<file path="src/rtl/led_trail_pwm_if.sv">
`default_nettype none
// ============================================================================
//  Module   : led_trail_pwm_if
//  Purpose  : LED pattern in / PWM drive out bundle for led_trail_pwm.
//  Revision : 1.0  initial release
// ============================================================================
interface led_trail_pwm_if;
    logic [7:0] led_in;
    logic [7:0] led_out;
    logic       pwm_sync;

    modport master (
        output led_in,
        input  led_out,
        input  pwm_sync
    );

    modport slave (
        input  led_in,
        output led_out,
        output pwm_sync
    );
endinterface
`default_nettype wire

</file>
<file path="src/rtl/led_trail_pwm.sv">
`default_nettype none
// ============================================================================
//  Module   : led_trail_pwm
//  Purpose  : Per-channel PWM LED driver with linear "comet tail" fade-out.
//             Optional gamma duty mapping via macro LED_TRAIL_GAMMA_EN.
//  Revision : 1.0  initial release
// ============================================================================
module led_trail_pwm #(
    parameter int DECAY_DIV  = 195312,
    parameter int DECAY_STEP = 16
) (
    input  wire logic      clk_50m,
    input  wire logic      rst,
    led_trail_pwm_if.slave bus
);

    localparam int         c_PRE_W    = (DECAY_DIV > 1) ? $clog2(DECAY_DIV) : 1;
    localparam logic [7:0] c_STEP     = 8'(DECAY_STEP);
    localparam logic [7:0] c_PWM_LAST = 8'd254;
    localparam logic [7:0] c_FULL     = 8'hFF;

    logic [7:0]         r_s1;
    logic [7:0]         r_s2;
    logic [c_PRE_W-1:0] r_pre_cnt;
    logic               w_decay_tick;
    logic [7:0]         r_pwm_cnt;
    logic               w_shadow_load;
    logic [7:0]         r_level     [8];
    logic [7:0]         r_duty      [8];
    logic [7:0]         w_duty_next [8];
    logic [7:0]         r_led_out;
    logic               r_pwm_sync;

    // led_in comes from a derived clock domain: two-flop synchronizer per bit
    always_ff @(posedge clk_50m or posedge rst) begin
        if (rst) begin
            r_s1 <= 8'h00;
            r_s2 <= 8'h00;
        end else begin
            r_s1 <= bus.led_in;
            r_s2 <= r_s1;
        end
    end

    assign w_decay_tick = (r_pre_cnt == c_PRE_W'(DECAY_DIV - 1));

    always_ff @(posedge clk_50m or posedge rst) begin
        if (rst) begin
            r_pre_cnt <= '0;
        end else if (w_decay_tick) begin
            r_pre_cnt <= '0;
        end else begin
            r_pre_cnt <= r_pre_cnt + c_PRE_W'(1);
        end
    end

    // 255-cycle period so that duty 255 yields a constantly-lit output
    assign w_shadow_load = (r_pwm_cnt == c_PWM_LAST);

    always_ff @(posedge clk_50m or posedge rst) begin
        if (rst) begin
            r_pwm_cnt <= 8'h00;
        end else if (w_shadow_load) begin
            r_pwm_cnt <= 8'h00;
        end else begin
            r_pwm_cnt <= r_pwm_cnt + 8'd1;
        end
    end

    // A set input always wins over a decay step landing on the same cycle
    always_ff @(posedge clk_50m or posedge rst) begin
        if (rst) begin
            for (int i = 0; i < 8; i++) begin
                r_level[i] <= 8'h00;
            end
        end else begin
            for (int i = 0; i < 8; i++) begin
                if (r_s2[i]) begin
                    r_level[i] <= c_FULL;
                end else if (w_decay_tick) begin
                    r_level[i] <= (r_level[i] > c_STEP) ? (r_level[i] - c_STEP) : 8'h00;
                end
            end
        end
    end

    for (genvar gi = 0; gi < 8; gi++) begin : g_chan
`ifdef LED_TRAIL_GAMMA_EN
        logic [15:0] w_sq;
        assign w_sq            = 16'(r_level[gi]) * 16'(r_level[gi]) + 16'd255;
        assign w_duty_next[gi] = 8'(w_sq >> 8);
`else
        assign w_duty_next[gi] = r_level[gi];
`endif
    end

    // Duty only changes at the period boundary, keeping every pulse whole
    always_ff @(posedge clk_50m or posedge rst) begin
        if (rst) begin
            for (int i = 0; i < 8; i++) begin
                r_duty[i] <= 8'h00;
            end
            r_pwm_sync <= 1'b0;
        end else begin
            if (w_shadow_load) begin
                for (int i = 0; i < 8; i++) begin
                    r_duty[i] <= w_duty_next[i];
                end
            end
            r_pwm_sync <= w_shadow_load;
        end
    end

    always_ff @(posedge clk_50m or posedge rst) begin
        if (rst) begin
            r_led_out <= 8'h00;
        end else begin
            for (int i = 0; i < 8; i++) begin
                r_led_out[i] <= (r_pwm_cnt < r_duty[i]);
            end
        end
    end

    assign bus.led_out  = r_led_out;
    assign bus.pwm_sync = r_pwm_sync;

endmodule
`default_nettype wire

</file>
<file path="src/flat_wrapper.sv">
// flat-port wrapper written by rule: the top's interface ports become plain ports
module led_trail_pwm_flat 
#(
    parameter int DECAY_DIV  = 195312,
    parameter int DECAY_STEP = 16
)
  (clk_50m, rst, bus_led_in, bus_led_out, bus_pwm_sync);
  led_trail_pwm_if bus_i ();
  input  wire logic clk_50m;
  input  wire logic rst;
  input wire logic [$bits(bus_i.led_in)-1:0] bus_led_in;
  output wire logic [$bits(bus_i.led_out)-1:0] bus_led_out;
  output wire logic [$bits(bus_i.pwm_sync)-1:0] bus_pwm_sync;
  assign bus_i.led_in = bus_led_in;
  assign bus_led_out = bus_i.led_out;
  assign bus_pwm_sync = bus_i.pwm_sync;
  led_trail_pwm #(.DECAY_DIV(DECAY_DIV), .DECAY_STEP(DECAY_STEP)) u_core (.clk_50m(clk_50m), .rst(rst), .bus(bus_i));
endmodule
</file>
<file path="config.mk">
export PLATFORM = ihp-sg13g2
export DESIGN_NAME = led_trail_pwm_flat
export DESIGN_NICKNAME = d
export VERILOG_FILES = /design/src/rtl/led_trail_pwm_if.sv /design/src/rtl/led_trail_pwm.sv /design/src/flat_wrapper.sv
export SDC_FILE = /design/constraint.sdc
export NUM_CORES = 1
export LEC_CHECK = 0
export BUFFER_PORTS_ARGS = -buffer_cell sg13g2_buf_2
export CAP_MARGIN = 20
export CORE_UTILIZATION = 25
export CTS_CLUSTER_SIZE = 4
export DETAILED_ROUTE_END_ITERATION = 8
export GPL_ROUTABILITY_DRIVEN = 0
export HOLD_SLACK_MARGIN = 0.02
export RECOVER_POWER = 100
export SYNTH_ARGS = -nofsm -noshare
export SYNTH_HDL_FRONTEND = slang
export SYNTH_SLANG_ARGS = --single-unit
export TNS_END_PERCENT = 1
</file>
<file path="constraint.sdc">
create_clock -name clk_50m -period 4 [get_ports clk_50m]
set_clock_uncertainty 0.15 [all_clocks]
set_input_delay 0.8 -clock clk_50m [delete_from_list [all_inputs] [get_ports clk_50m]]
set_output_delay 0.8 -clock clk_50m [all_outputs]
set_load 0.02 [all_outputs]
</file>
==> results of run 1 <==
==> state kept, by name, indices dropped and copies added, names as in the netlist <==
signal	cells
u_core.r_pre_cnt	18
u_core.r_s1	8
u_core.r_pwm_cnt	8
u_core.r_level	40
u_core.r_s2	8
u_core.r_duty	40
u_core.bus.led_out	8
u_core.bus.pwm_sync	1
==> cells by family (layout without fill, tap and decap cells) <==
family                    after synthesis  in the layout  synth area share
and+or+nand+nor                       213            213             0.188
buffers and inverters                  55            142            0.0500
xor gates and xnor gates               21             21            0.0282
DFF                                   131            131             0.594
AOI/OAI and AO/OA                      70             70            0.0672
muxes                                  43             43            0.0722
==> stage by stage <==
stage                util  hold WS (ns)  cells  setup WS [ns]  power (mW)
finish              0.292        0.0394    620           1.80        3.40
global route        0.292        0.0424    620           1.57        3.48
CTS                 0.294        0.0369    620           1.99        3.42
detailed placement  0.258        0.0342    568           1.87        1.75
global placement    0.258        0.0350    568           1.89        1.75
floorplan               -        0.0336    533          0.603        1.75
==> Yosys cell counts, drive strengths merged (8+ instances only) <==
cell and instances:
nor3 21, nand2b 28, inv 26, nor2b 24, o21ai 27, a21oi 19, xnor2 12, nor4 15
or2 11, nand3b 8, mux2 43, dfrbpq 131, nand4 12, nor2 38, a21o 12, nand3 16
xor2 9, and2 12, buf 29, nand2 14
==> final cells by class <==
cell class	count	area, sq um	share of cell area
multi-input combinational	347	3800	0.308
inverter	26	142	0.0115
timing repair buffer	64	477	0.0386
sequential	131	6420	0.519
clock buffer	49	1500	0.122
clock inverter	3	16.3	0.00132
==> metal layers <==
metal	wire, um	GRT usage	vias up
Metal1	-	-	2122
Metal2	8320	0.0864	1763
Metal3	7390	0.0653	25
Metal4	68	0	0
Metal5	0	0	-
==> path summary, 6_finish.rpt <==
kind,start,to,slack (ns),cells past startpoint
worst max-delay path,u_core.r_pwm_cnt[4],u_core.r_duty[63],1.80,6
worst min-delay path,u_core.r_s1[7],u_core.r_s2[7],0.04,0
worst max register to register,u_core.r_pwm_cnt[4],u_core.r_duty[63],1.80,6
worst min register to register,u_core.r_s1[7],u_core.r_s2[7],0.04,0
max in group asynchronous,rst,u_core.r_duty[61],2.29,5
min in group asynchronous,rst,u_core.r_level[62],0.64,2
==> worst max-delay path: cells and delay by family (launching register included) <==
| family | cells | cell delay (ns) |
|---|---|---|
| buffers and inverters | 3 | 0.76 |
| and+or+nand+nor | 2 | 0.71 |
| DFF | 1 | 0.25 |
| muxes | 1 | 0.21 |
==> power by group through the flow <==
stage	Clock [mW]	Sequential, mW	Combinational (mW)
after detailed placement	0	1.73	0.0271
after global placement	0	1.73	0.0266
after floorplan	0	1.73	0.0148
after global routing	1.74	1.71	0.0296
after CTS	1.67	1.71	0.0271
final	1.66	1.71	0.0259
==> cells in the final DEF, fill, tap and decap left out, types with 8 or more instances in the layout <==
cell | netlist | layout
nor4_1 | 12 | 14
buf_16 | 1 | 16
or2_1 | 11 | 11
nand2b_1 | 28 | 28
dfrbpq_1 | 131 | 131
nor2b_1 | 24 | 24
nor3_1 | 19 | 21
inv_1 | 26 | 29
nor2_1 | 37 | 38
and2_1 | 12 | 12
xnor2_1 | 12 | 12
xor2_1 | 9 | 9
nand3b_1 | 8 | 8
nand2_1 | 13 | 14
a21o_1 | 12 | 12
o21ai_1 | 27 | 27
nand4_1 | 12 | 12
mux2_1 | 43 | 43
a21oi_1 | 19 | 19
buf_8 | 7 | 33
buf_1 | 13 | 57
nand3_1 | 16 | 16
==> results.md, run 1 <==
- Status: finished, violations left
- Failing checks: max-fanout violations
- Antenna Nets Post-Route: 0
- Num CTS Buffers: 49
- Part of the power in combinational logic: 0.008
- Area grow syn2layout: 14.4%
- Vias in the first global route: 4097
- Share of cells above drive strength 1: 0.0919
- FILL cells: 2761
- Initial Util: 0.255
- Ports: 19
- Drt wl/cell: 25.4 um
- Synthesized area: 0.0108 sq mm
- Synth top area share: 0.594
- CP Max Fanout: 8
- Post-Syn Nets: 543
- RSZ-0062 raised after global routing: no
- FP Rows: 54
- Worst skew pair latency: 0.37 ns
- Max Fclk: 454 MHz
- Pwr dens: 275 mW/mm^2
- Die ar.: 0.0590 sq mm
- Routed via count: 3910
- Req. time, crit path: 4.09 ns
- Final instance area: approximately 0.012 sq mm
- Max cap viols: 0
- Net Sw Frac: 0.145
- Slew Limit Fails: 0
- Gr ovfl total: 0
- Post-CTS sizing: 0
- Clock Sink Count: 131
- Fin crit share: 0.551
- Yosys cell types: 34
- Setup TNS: 0 ns
- Max-fanout violation count: 1
- Worst VDD drop: about 0.0019 V
- Vias per cell: 6.31
- Ant diodes: 0
- Clock root buffer: buf_8
- Clock power frac: 0.488
- Cell Chain, Critical Path: nand4_1 -> nor4_1 -> buf_1 -> buf_1 -> buf_1 -> mux2_1
- Critical path class: reg2reg
- Worst hold path class: reg2reg
- Largest net degree at the start of global routing: 17
- Hold_buf cts: 0
- Flop pwr share: 0.505
- Input/output buffers: 18
- Largest cells by area after synthesis: dfrbpq_1, mux2_1, nor2_1
- Static Leak: 1950 nW
- Yosys reg bits: 131
- Mean post-synth cell area: approximately 20 sq um
- Slew HR: 0.754
- Initial antenna violation count: 0
- NumNets Final: 629
- Post-synthesis sequential area ratio: 0.594
- Clock transition at path regs: 0.02 ns
- First-pass GRT wire length: 25700 um
- Synth warn: 1
- Slowest-stage cell, CP: nor4_1
- DPL Wire Length: 11200 um
- Setup violators final: 0
- H-Tree Depth: 5
- Initial DRC count: about 170
- N_taps: 0
- CTS tree: done
- Worst-margin pin slew: 0.617 ns
- Internal power: around 2.9 mW
- Placed inst area: 0.0109 sq mm
- Routed WL: 15800 um
- Most frequent CP cell: buf_1
- Tot GR Track Use: 0.0375
- Cell count after synthesis: 533
- Crit. End Element: register
- Top_reg_cell synth: dfrbpq_1
- Sw Pwr: 0.491 mW
- Vert. Die Dim: 243 um
- Clock Path Buffers: 3
- Critical path arrival: about 2.3 ns
- CP max stage delay: 0.54 ns
- Post-CTS Repair Setup Buffers: 0
- Die width: between 200 and 250 um
- Total core area: ~0.042 sq mm
- Drt first pass iters: 4
- Critical Path Source Type: register
- Post-route DRC violation count: 0
- Min Tclk post-route: 2.20 ns
- Area leader, netlist: dfrbpq_1
- Final hold vios: 0
Note: power is estimated with default switching activity, not from simulation.
==> run 2, diff against run 1 <==
==> constraint.sdc (replaced) <==
create_clock -name clk_50m -period 1.9 [get_ports clk_50m]
set_clock_uncertainty 0.15 [all_clocks]
set_input_delay 0.38 -clock clk_50m [delete_from_list [all_inputs] [get_ports clk_50m]]
set_output_delay 0.38 -clock clk_50m [all_outputs]
set_load 0.02 [all_outputs]
==> results.md, run 2 (synthesis gave the netlist of run 1 again) <==
- Status: finished, violations left
- Failing checks: max-fanout violations
- Worst skew pair latency: 0.37 ns (about the same)
- Vert. Die Dim: 243 um (unchanged)
- Clock root buffer: buf_8
- Largest net degree at the start of global routing: 17 (unchanged)
- Pwr dens: 567 mW/mm^2 (+110%)
- RR Startpoint: u_core.r_pre_cnt[16]
- Worst hold path class: reg2reg
- CTS tree: done
- CP Max Fanout: 7 (-1)
- Routed wl Metal4: 110 um (+62%)
- Static Leak: 1940 nW (-0.71%)
- Leading cell types in the layout, fill and taps excluded: dfrbpq_1, buf_1, mux2_1
- Vias per cell: 6.15 (-2.5%)
- Final hold vios: 0 (unchanged)
- Setup violators final: 0 (unchanged)
- RSZ-0062 raised after global routing: no
- Clock Path Buffers: 3 (unchanged)
- Top Layer Used: Metal4
- Max Fclk: 613 MHz (+35%)
- Total core area: 0.0423 sq mm (unchanged)
- Ant diodes: 0 (unchanged)
- Vias in the first global route: 4032 (-1.6%)
- Drt first pass iters: 6 (+2)
- Cell Chain, Critical Path: nand2b_1 -> nor4_2 -> nand3_1 -> buf_1 -> nor3_1 -> o21ai_1
- Biggest regs: u_core.r_duty (40), u_core.r_level (40), u_core.r_pre_cnt (18)
- Tot Pwr: 7.14 mW (+110%)
- Critical path origin: u_core.r_pre_cnt[16]
- Critical Path Source Type: register
- Req. time, crit path: 1.98 ns (-2.11 ns)
- Routed via count: 3915 (+0.13%)
- Most common cell after layout, fill and taps aside: dfrbpq_1
- H-Tree Depth: 5 (unchanged)
- Critical path class: reg2reg
- Pre-CTS setup slack: 0.287 ns (-1.58 ns)
- Worst VDD drop: 0.00674 V (+250%)
- Slew Limit Fails: 0 (unchanged)
- Clock Sink Count: 131 (unchanged)
- First-pass GRT wire length: 25700 um (about the same)
- DPL Wire Length: 11200 um (+0.20%)
- Slew HR: 0.801 (+0.0474)
- Post-route DRC violation count: 0 (unchanged)
- Tot GR Track Use: 0.0371 (-0.000443)
- Hold wc startpoint: u_core.r_s1[2]
- WHS: 0.0406 ns (+0.00117 ns)
- WL Metal3: 6970 um (-5.7%)
- Area grow syn2layout: 16.4%
- CP max stage delay: 0.35 ns (-0.19 ns)
- Initial antenna violation count: 0 (unchanged)
- Initial Util: 0.255 (unchanged)
- Clock transition at path regs: 0.02 ns (about the same)
- PnR worst setup slack: 0.270 ns (-1.53 ns)
- N_taps: 0 (unchanged)
- Drt wl/cell: 24.8 um (-2.7%)
- Routed WL: 15800 um (about the same)
- Setup TNS: 0 ns (unchanged)
- Antenna Nets Post-Route: 0 (unchanged)
- Initial DRC count: 149 (-11%)
- Slowest-stage cell, CP: nand3_1
- Max cap viols: 0 (unchanged)
- Num CTS Buffers: 49 (unchanged)
- Ports: 19 (unchanged)
- Die ar.: 0.0590 sq mm (unchanged)
- Critical path arrival: 1.71 ns (-0.59 ns)
- Post-Layout Cell Count: 637 (+2.7%)
- Placed Cells: 576 (+1.4%)
- Share of cells above drive strength 1: 0.0958 (+0.00383)
- Input/output buffers: 18 (unchanged)
- Min Tclk post-route: 1.63 ns (-0.574 ns)
- Post-CTS Repair Setup Buffers: 0 (unchanged)
- Worst-margin pin slew: 0.499 ns (-0.119 ns)
- Crit. End Element: register
- NumNets Final: 646 (+2.7%)
- FP Rows: 54 (unchanged)
- Max-fanout violation count: 1 (unchanged)
- Gr ovfl total: 0 (unchanged)
- Metal2 WL: 8690 um (+4.5%)
- Fin crit share: 0.858 (+0.307)
- Post-CTS sizing: 0 (unchanged)
- Die width: 243 um (unchanged)
[run 2: what timing repair did]
item / in CTS / in global routing
hold endpoints to repair: 8 / 1
setup endpoints to repair: 0 / 0
hold buffers: 8 / 1
[run 2: worst paths after layout]
| path | cells past startpoint | end | slack, ns |
|---|---|---|---|
| max | 6 | u_core.r_level[46] | 0.27 |
| min | 0 | u_core.r_s2[2] | 0.04 |
| max reg2reg | 6 | u_core.r_level[46] | 0.27 |
| min reg2reg | 0 | u_core.r_s2[2] | 0.04 |
| max in group asynchronous | 5 | u_core.r_duty[7] | 0.72 |
| min in group asynchronous | 3 | u_core.r_level[21] | 0.39 |
[run 2: critical path, delay by kind of cell (launching register included)]
kind	cells	cell delay, ns
flops	1	0.18
simple gates	4	0.90
compound gates	1	0.11
buf+inv	1	0.17
[run 2: stage by stage]
step | instance area [sq um] | utilization
floorplan | 10800 | -
global placement | 11000 | 0.260
detailed placement | 11000 | 0.260
CTS | 12700 | 0.299
global route | 12600 | 0.297
finish | 12600 | 0.297
[run 2: layer usage]
| metal | vias up | global-route usage |
|---|---|---|
| Metal3 | 22 | 0.0606 |
| Metal4 | 0 | 0 |
| Metal1 | 2168 | - |
| Metal5 | - | 0 |
| Metal2 | 1725 | 0.0904 |
[run 2: report_power, final]
| part | total (mW) | switching (mW) | internal [mW] |
|---|---|---|---|
| Sequential | 3.61 | 0.00656 | 3.60 |
| Clock | 3.46 | 0.964 | 2.49 |
| Combinational | 0.0680 | 0.0424 | 0.0255 |
| Total | 7.14 | 1.01 | 6.12 |
[run 2: cell type report]
class,count,area [sq um]
inverters,26,142
flip-flops and latches,131,6420
multi-input cells,347,3820
repair buffers,81,684
fillers,2766,29700
clock inverters,3,16.3
clock buffers,49,1500
==> run 3, diff against run 2 <==
--- a/config.mk
+++ b/config.mk
@@ -7,7 +7,9 @@
 export LEC_CHECK = 0
 export BUFFER_PORTS_ARGS = -buffer_cell sg13g2_buf_2
 export CAP_MARGIN = 20
+export CORE_ASPECT_RATIO = 0.9
 export CORE_UTILIZATION = 25
+export CTS_BUF_LIST = sg13g2_buf_8
 export CTS_CLUSTER_SIZE = 4
 export DETAILED_ROUTE_END_ITERATION = 8
 export GPL_ROUTABILITY_DRIVEN = 0
==> results.md, run 3 (synthesis gave the netlist of run 1 again) <==
- Status: finished, violations left
- Failing checks: max-fanout violations
- RR Startpoint: u_core.r_pwm_cnt[5]
- Biggest regs: u_core.r_duty (40), u_core.r_level (40), u_core.r_pre_cnt (18)
- Die width: 254 um (+4.6%)
- Initial antenna violation count: 0 (unchanged)
- H-Tree Depth: 5 (unchanged)
- First-pass GRT wire length: 26000 um (+1.2%)
- Routed WL: 16000 um (+1.6%)
- Max Fclk: 596 MHz (-2.9%)
- Die ar.: 0.0590 sq mm (about the same)
- Setup TNS: 0 ns (unchanged)
- Worst-margin pin slew: 0.505 ns (+0.00693 ns)
- Tot GR Track Use: 0.0373 (+0.000201)
- Critical Path Source Type: register
- Clock root buffer: buf_8
- Hold_buf cts: 6 (-2)
- Min Tclk post-route: 1.68 ns (+0.0480 ns)
- Pwr dens: 525 mW/mm^2 (-7.4%)
- Slew Limit Fails: 0 (unchanged)
- Input/output buffers: 18 (unchanged)
- NumNets Final: 643 (-0.46%)
- CP max stage delay: 0.35 ns (about the same)
- Setup violators final: 0 (unchanged)
- Share of cells above drive strength 1: 0.104 (+0.00834)
- DPL Wire Length: 11200 um (about the same)
- Antenna Nets Post-Route: 0 (unchanged)
- WHS Path Cells: 0 (unchanged)
- Largest net degree at the start of global routing: 17 (unchanged)
- CTS tree: done
- Static Leak: 1940 nW (about the same)
- Vert. Die Dim: 232 um (-4.4%)
- Initial Util: 0.257 (+0.00135)
- Critical path class: reg2reg
- Total core area: 0.0421 sq mm (-0.53%)
- Reg2Reg Depth: 5 (-1)
- Req. time, crit path: 1.92 ns (-0.06 ns)
- Area grow syn2layout: 13.6%
- Gr ovfl total: 0 (unchanged)
- Final instance area: 0.0123 sq mm (-2.5%)
- Clock Path Buffers: 3 (unchanged)
- Worst R2R Setup Slack: 0.22 ns (-0.05 ns)
- Worst VDD drop: 0.00510 V (-24%)
- Critical path arrival: 1.70 ns (about the same)
- Max-fanout violation count: 1 (unchanged)
- Fin crit share: 0.883 (+0.0252)
- Cell Chain, Critical Path: nand4_1 -> nor4_2 -> buf_1 -> buf_8 -> mux2_1
- Post-CTS sizing: 0 (unchanged)
- Most common cell after layout, fill and taps aside: dfrbpq_1
- RSZ-0062 raised after global routing: no
- Reg2reg end: u_core.r_duty[47]
- Post-CTS Repair Setup Buffers: 0 (unchanged)
- Leading cell types in the layout, fill and taps excluded: dfrbpq_1, buf_1, buf_8
- Slowest-stage cell, CP: nor4_2
- FP Rows: 51 (-5.6%)
- Clock transition at path regs: 0.02 ns (about the same)
- Hold wc startpoint: u_core.r_s1[3]
- Routed via count: 3954 (+1.0%)
- Worst skew pair latency: 0.30 ns (-0.07 ns)
- Crit. End Element: register
- Clock Sink Count: 131 (unchanged)
- Final hold vios: 0 (unchanged)
- Initial DRC count: 179 (+20%)
- Drt first pass iters: 4 (-2)
- Placed inst area: 0.0110 sq mm (+0.23%)
- Worst hold path class: reg2reg
- Ant diodes: 0 (unchanged)
- Final core occ: 0.291 (-0.00584)
- Num CTS Buffers: 49 (unchanged)
- Vias in the first global route: 4129 (+2.4%)
- Post-Layout Cell Count: 634 (-0.47%)
- Placed Cells: 574 (-0.35%)
- Slew HR: 0.798 (-0.00276)
- CP Max Fanout: 8 (+1)
- Ports: 19 (unchanged)
- N_taps: 0 (unchanged)
- Post-route DRC violation count: 0 (unchanged)
- Hold EP: u_core.r_s2[3]
- Max cap viols: 0 (unchanged)
- Vias per cell: 6.24 (+1.5%)
- Drt wl/cell: 25.3 um (+2.1%)
- FILL cells: 2743 (-0.83%)
run 3: how the worst max path moves through the flow:
stage | startpoint | endpoint | slack (ns) | cells after the start
global placement | u_core.r_pwm_cnt[5] | u_core.r_duty[47] | 0.35 | 5
finish | u_core.r_pwm_cnt[5] | u_core.r_duty[47] | 0.22 | 5
floorplan | rst | u_core.bus.led_out[0] | 0.02 | 1
CTS | u_core.r_pwm_cnt[5] | u_core.r_duty[47] | 0.31 | 5
detailed placement | u_core.r_pwm_cnt[5] | u_core.r_duty[44] | 0.30 | 5
global route | u_core.r_pre_cnt[16] | u_core.r_level[7] | 0.11 | 7
run 3: metal layers:
layer   wire length (um)  up-vias  track usage
Metal2              8170     1740       0.0843
Metal5                 3        -            0
Metal1                 -     2166            -
Metal3              7620       46       0.0663
Metal4               239        2            0
run 3: layout make-up:
class | count | area [sq um] | share of cell area
clock buffer | 49 | 1160 | 0.0942
sequential | 131 | 6420 | 0.523
inverter | 26 | 142 | 0.0115
timing repair buffer | 78 | 709 | 0.0578
clock inverter | 3 | 16.3 | 0.00133
multi-input combinational | 347 | 3830 | 0.312
run 3: critical path, delay by kind of cell, from the launching register on:
| kind | cells | cell delay, ns |
|---|---|---|
| simple gates | 2 | 0.55 |
| buf+inv | 2 | 0.47 |
| flops | 1 | 0.24 |
| mux | 1 | 0.16 |
run 3: metrics by stage:
stage / hold slack (ns) / power, mW / setup slack (ns)
finish: 0.0382 / 6.44 / 0.222
global placement: 0.0355 / 3.69 / 0.349
floorplan: 0.0336 / 3.67 / 0.0164
global route: 0.0418 / 6.63 / 0.108
CTS: 0.0201 / 6.49 / 0.311
detailed placement: 0.0342 / 3.69 / 0.304
run 3: power breakdown:
group          total [mW]  switching, mW  internal [mW]
sequential           3.61        0.00654           3.60
clock                2.77          0.882           1.89
combinational      0.0661         0.0424         0.0236
total                6.44          0.931           5.51
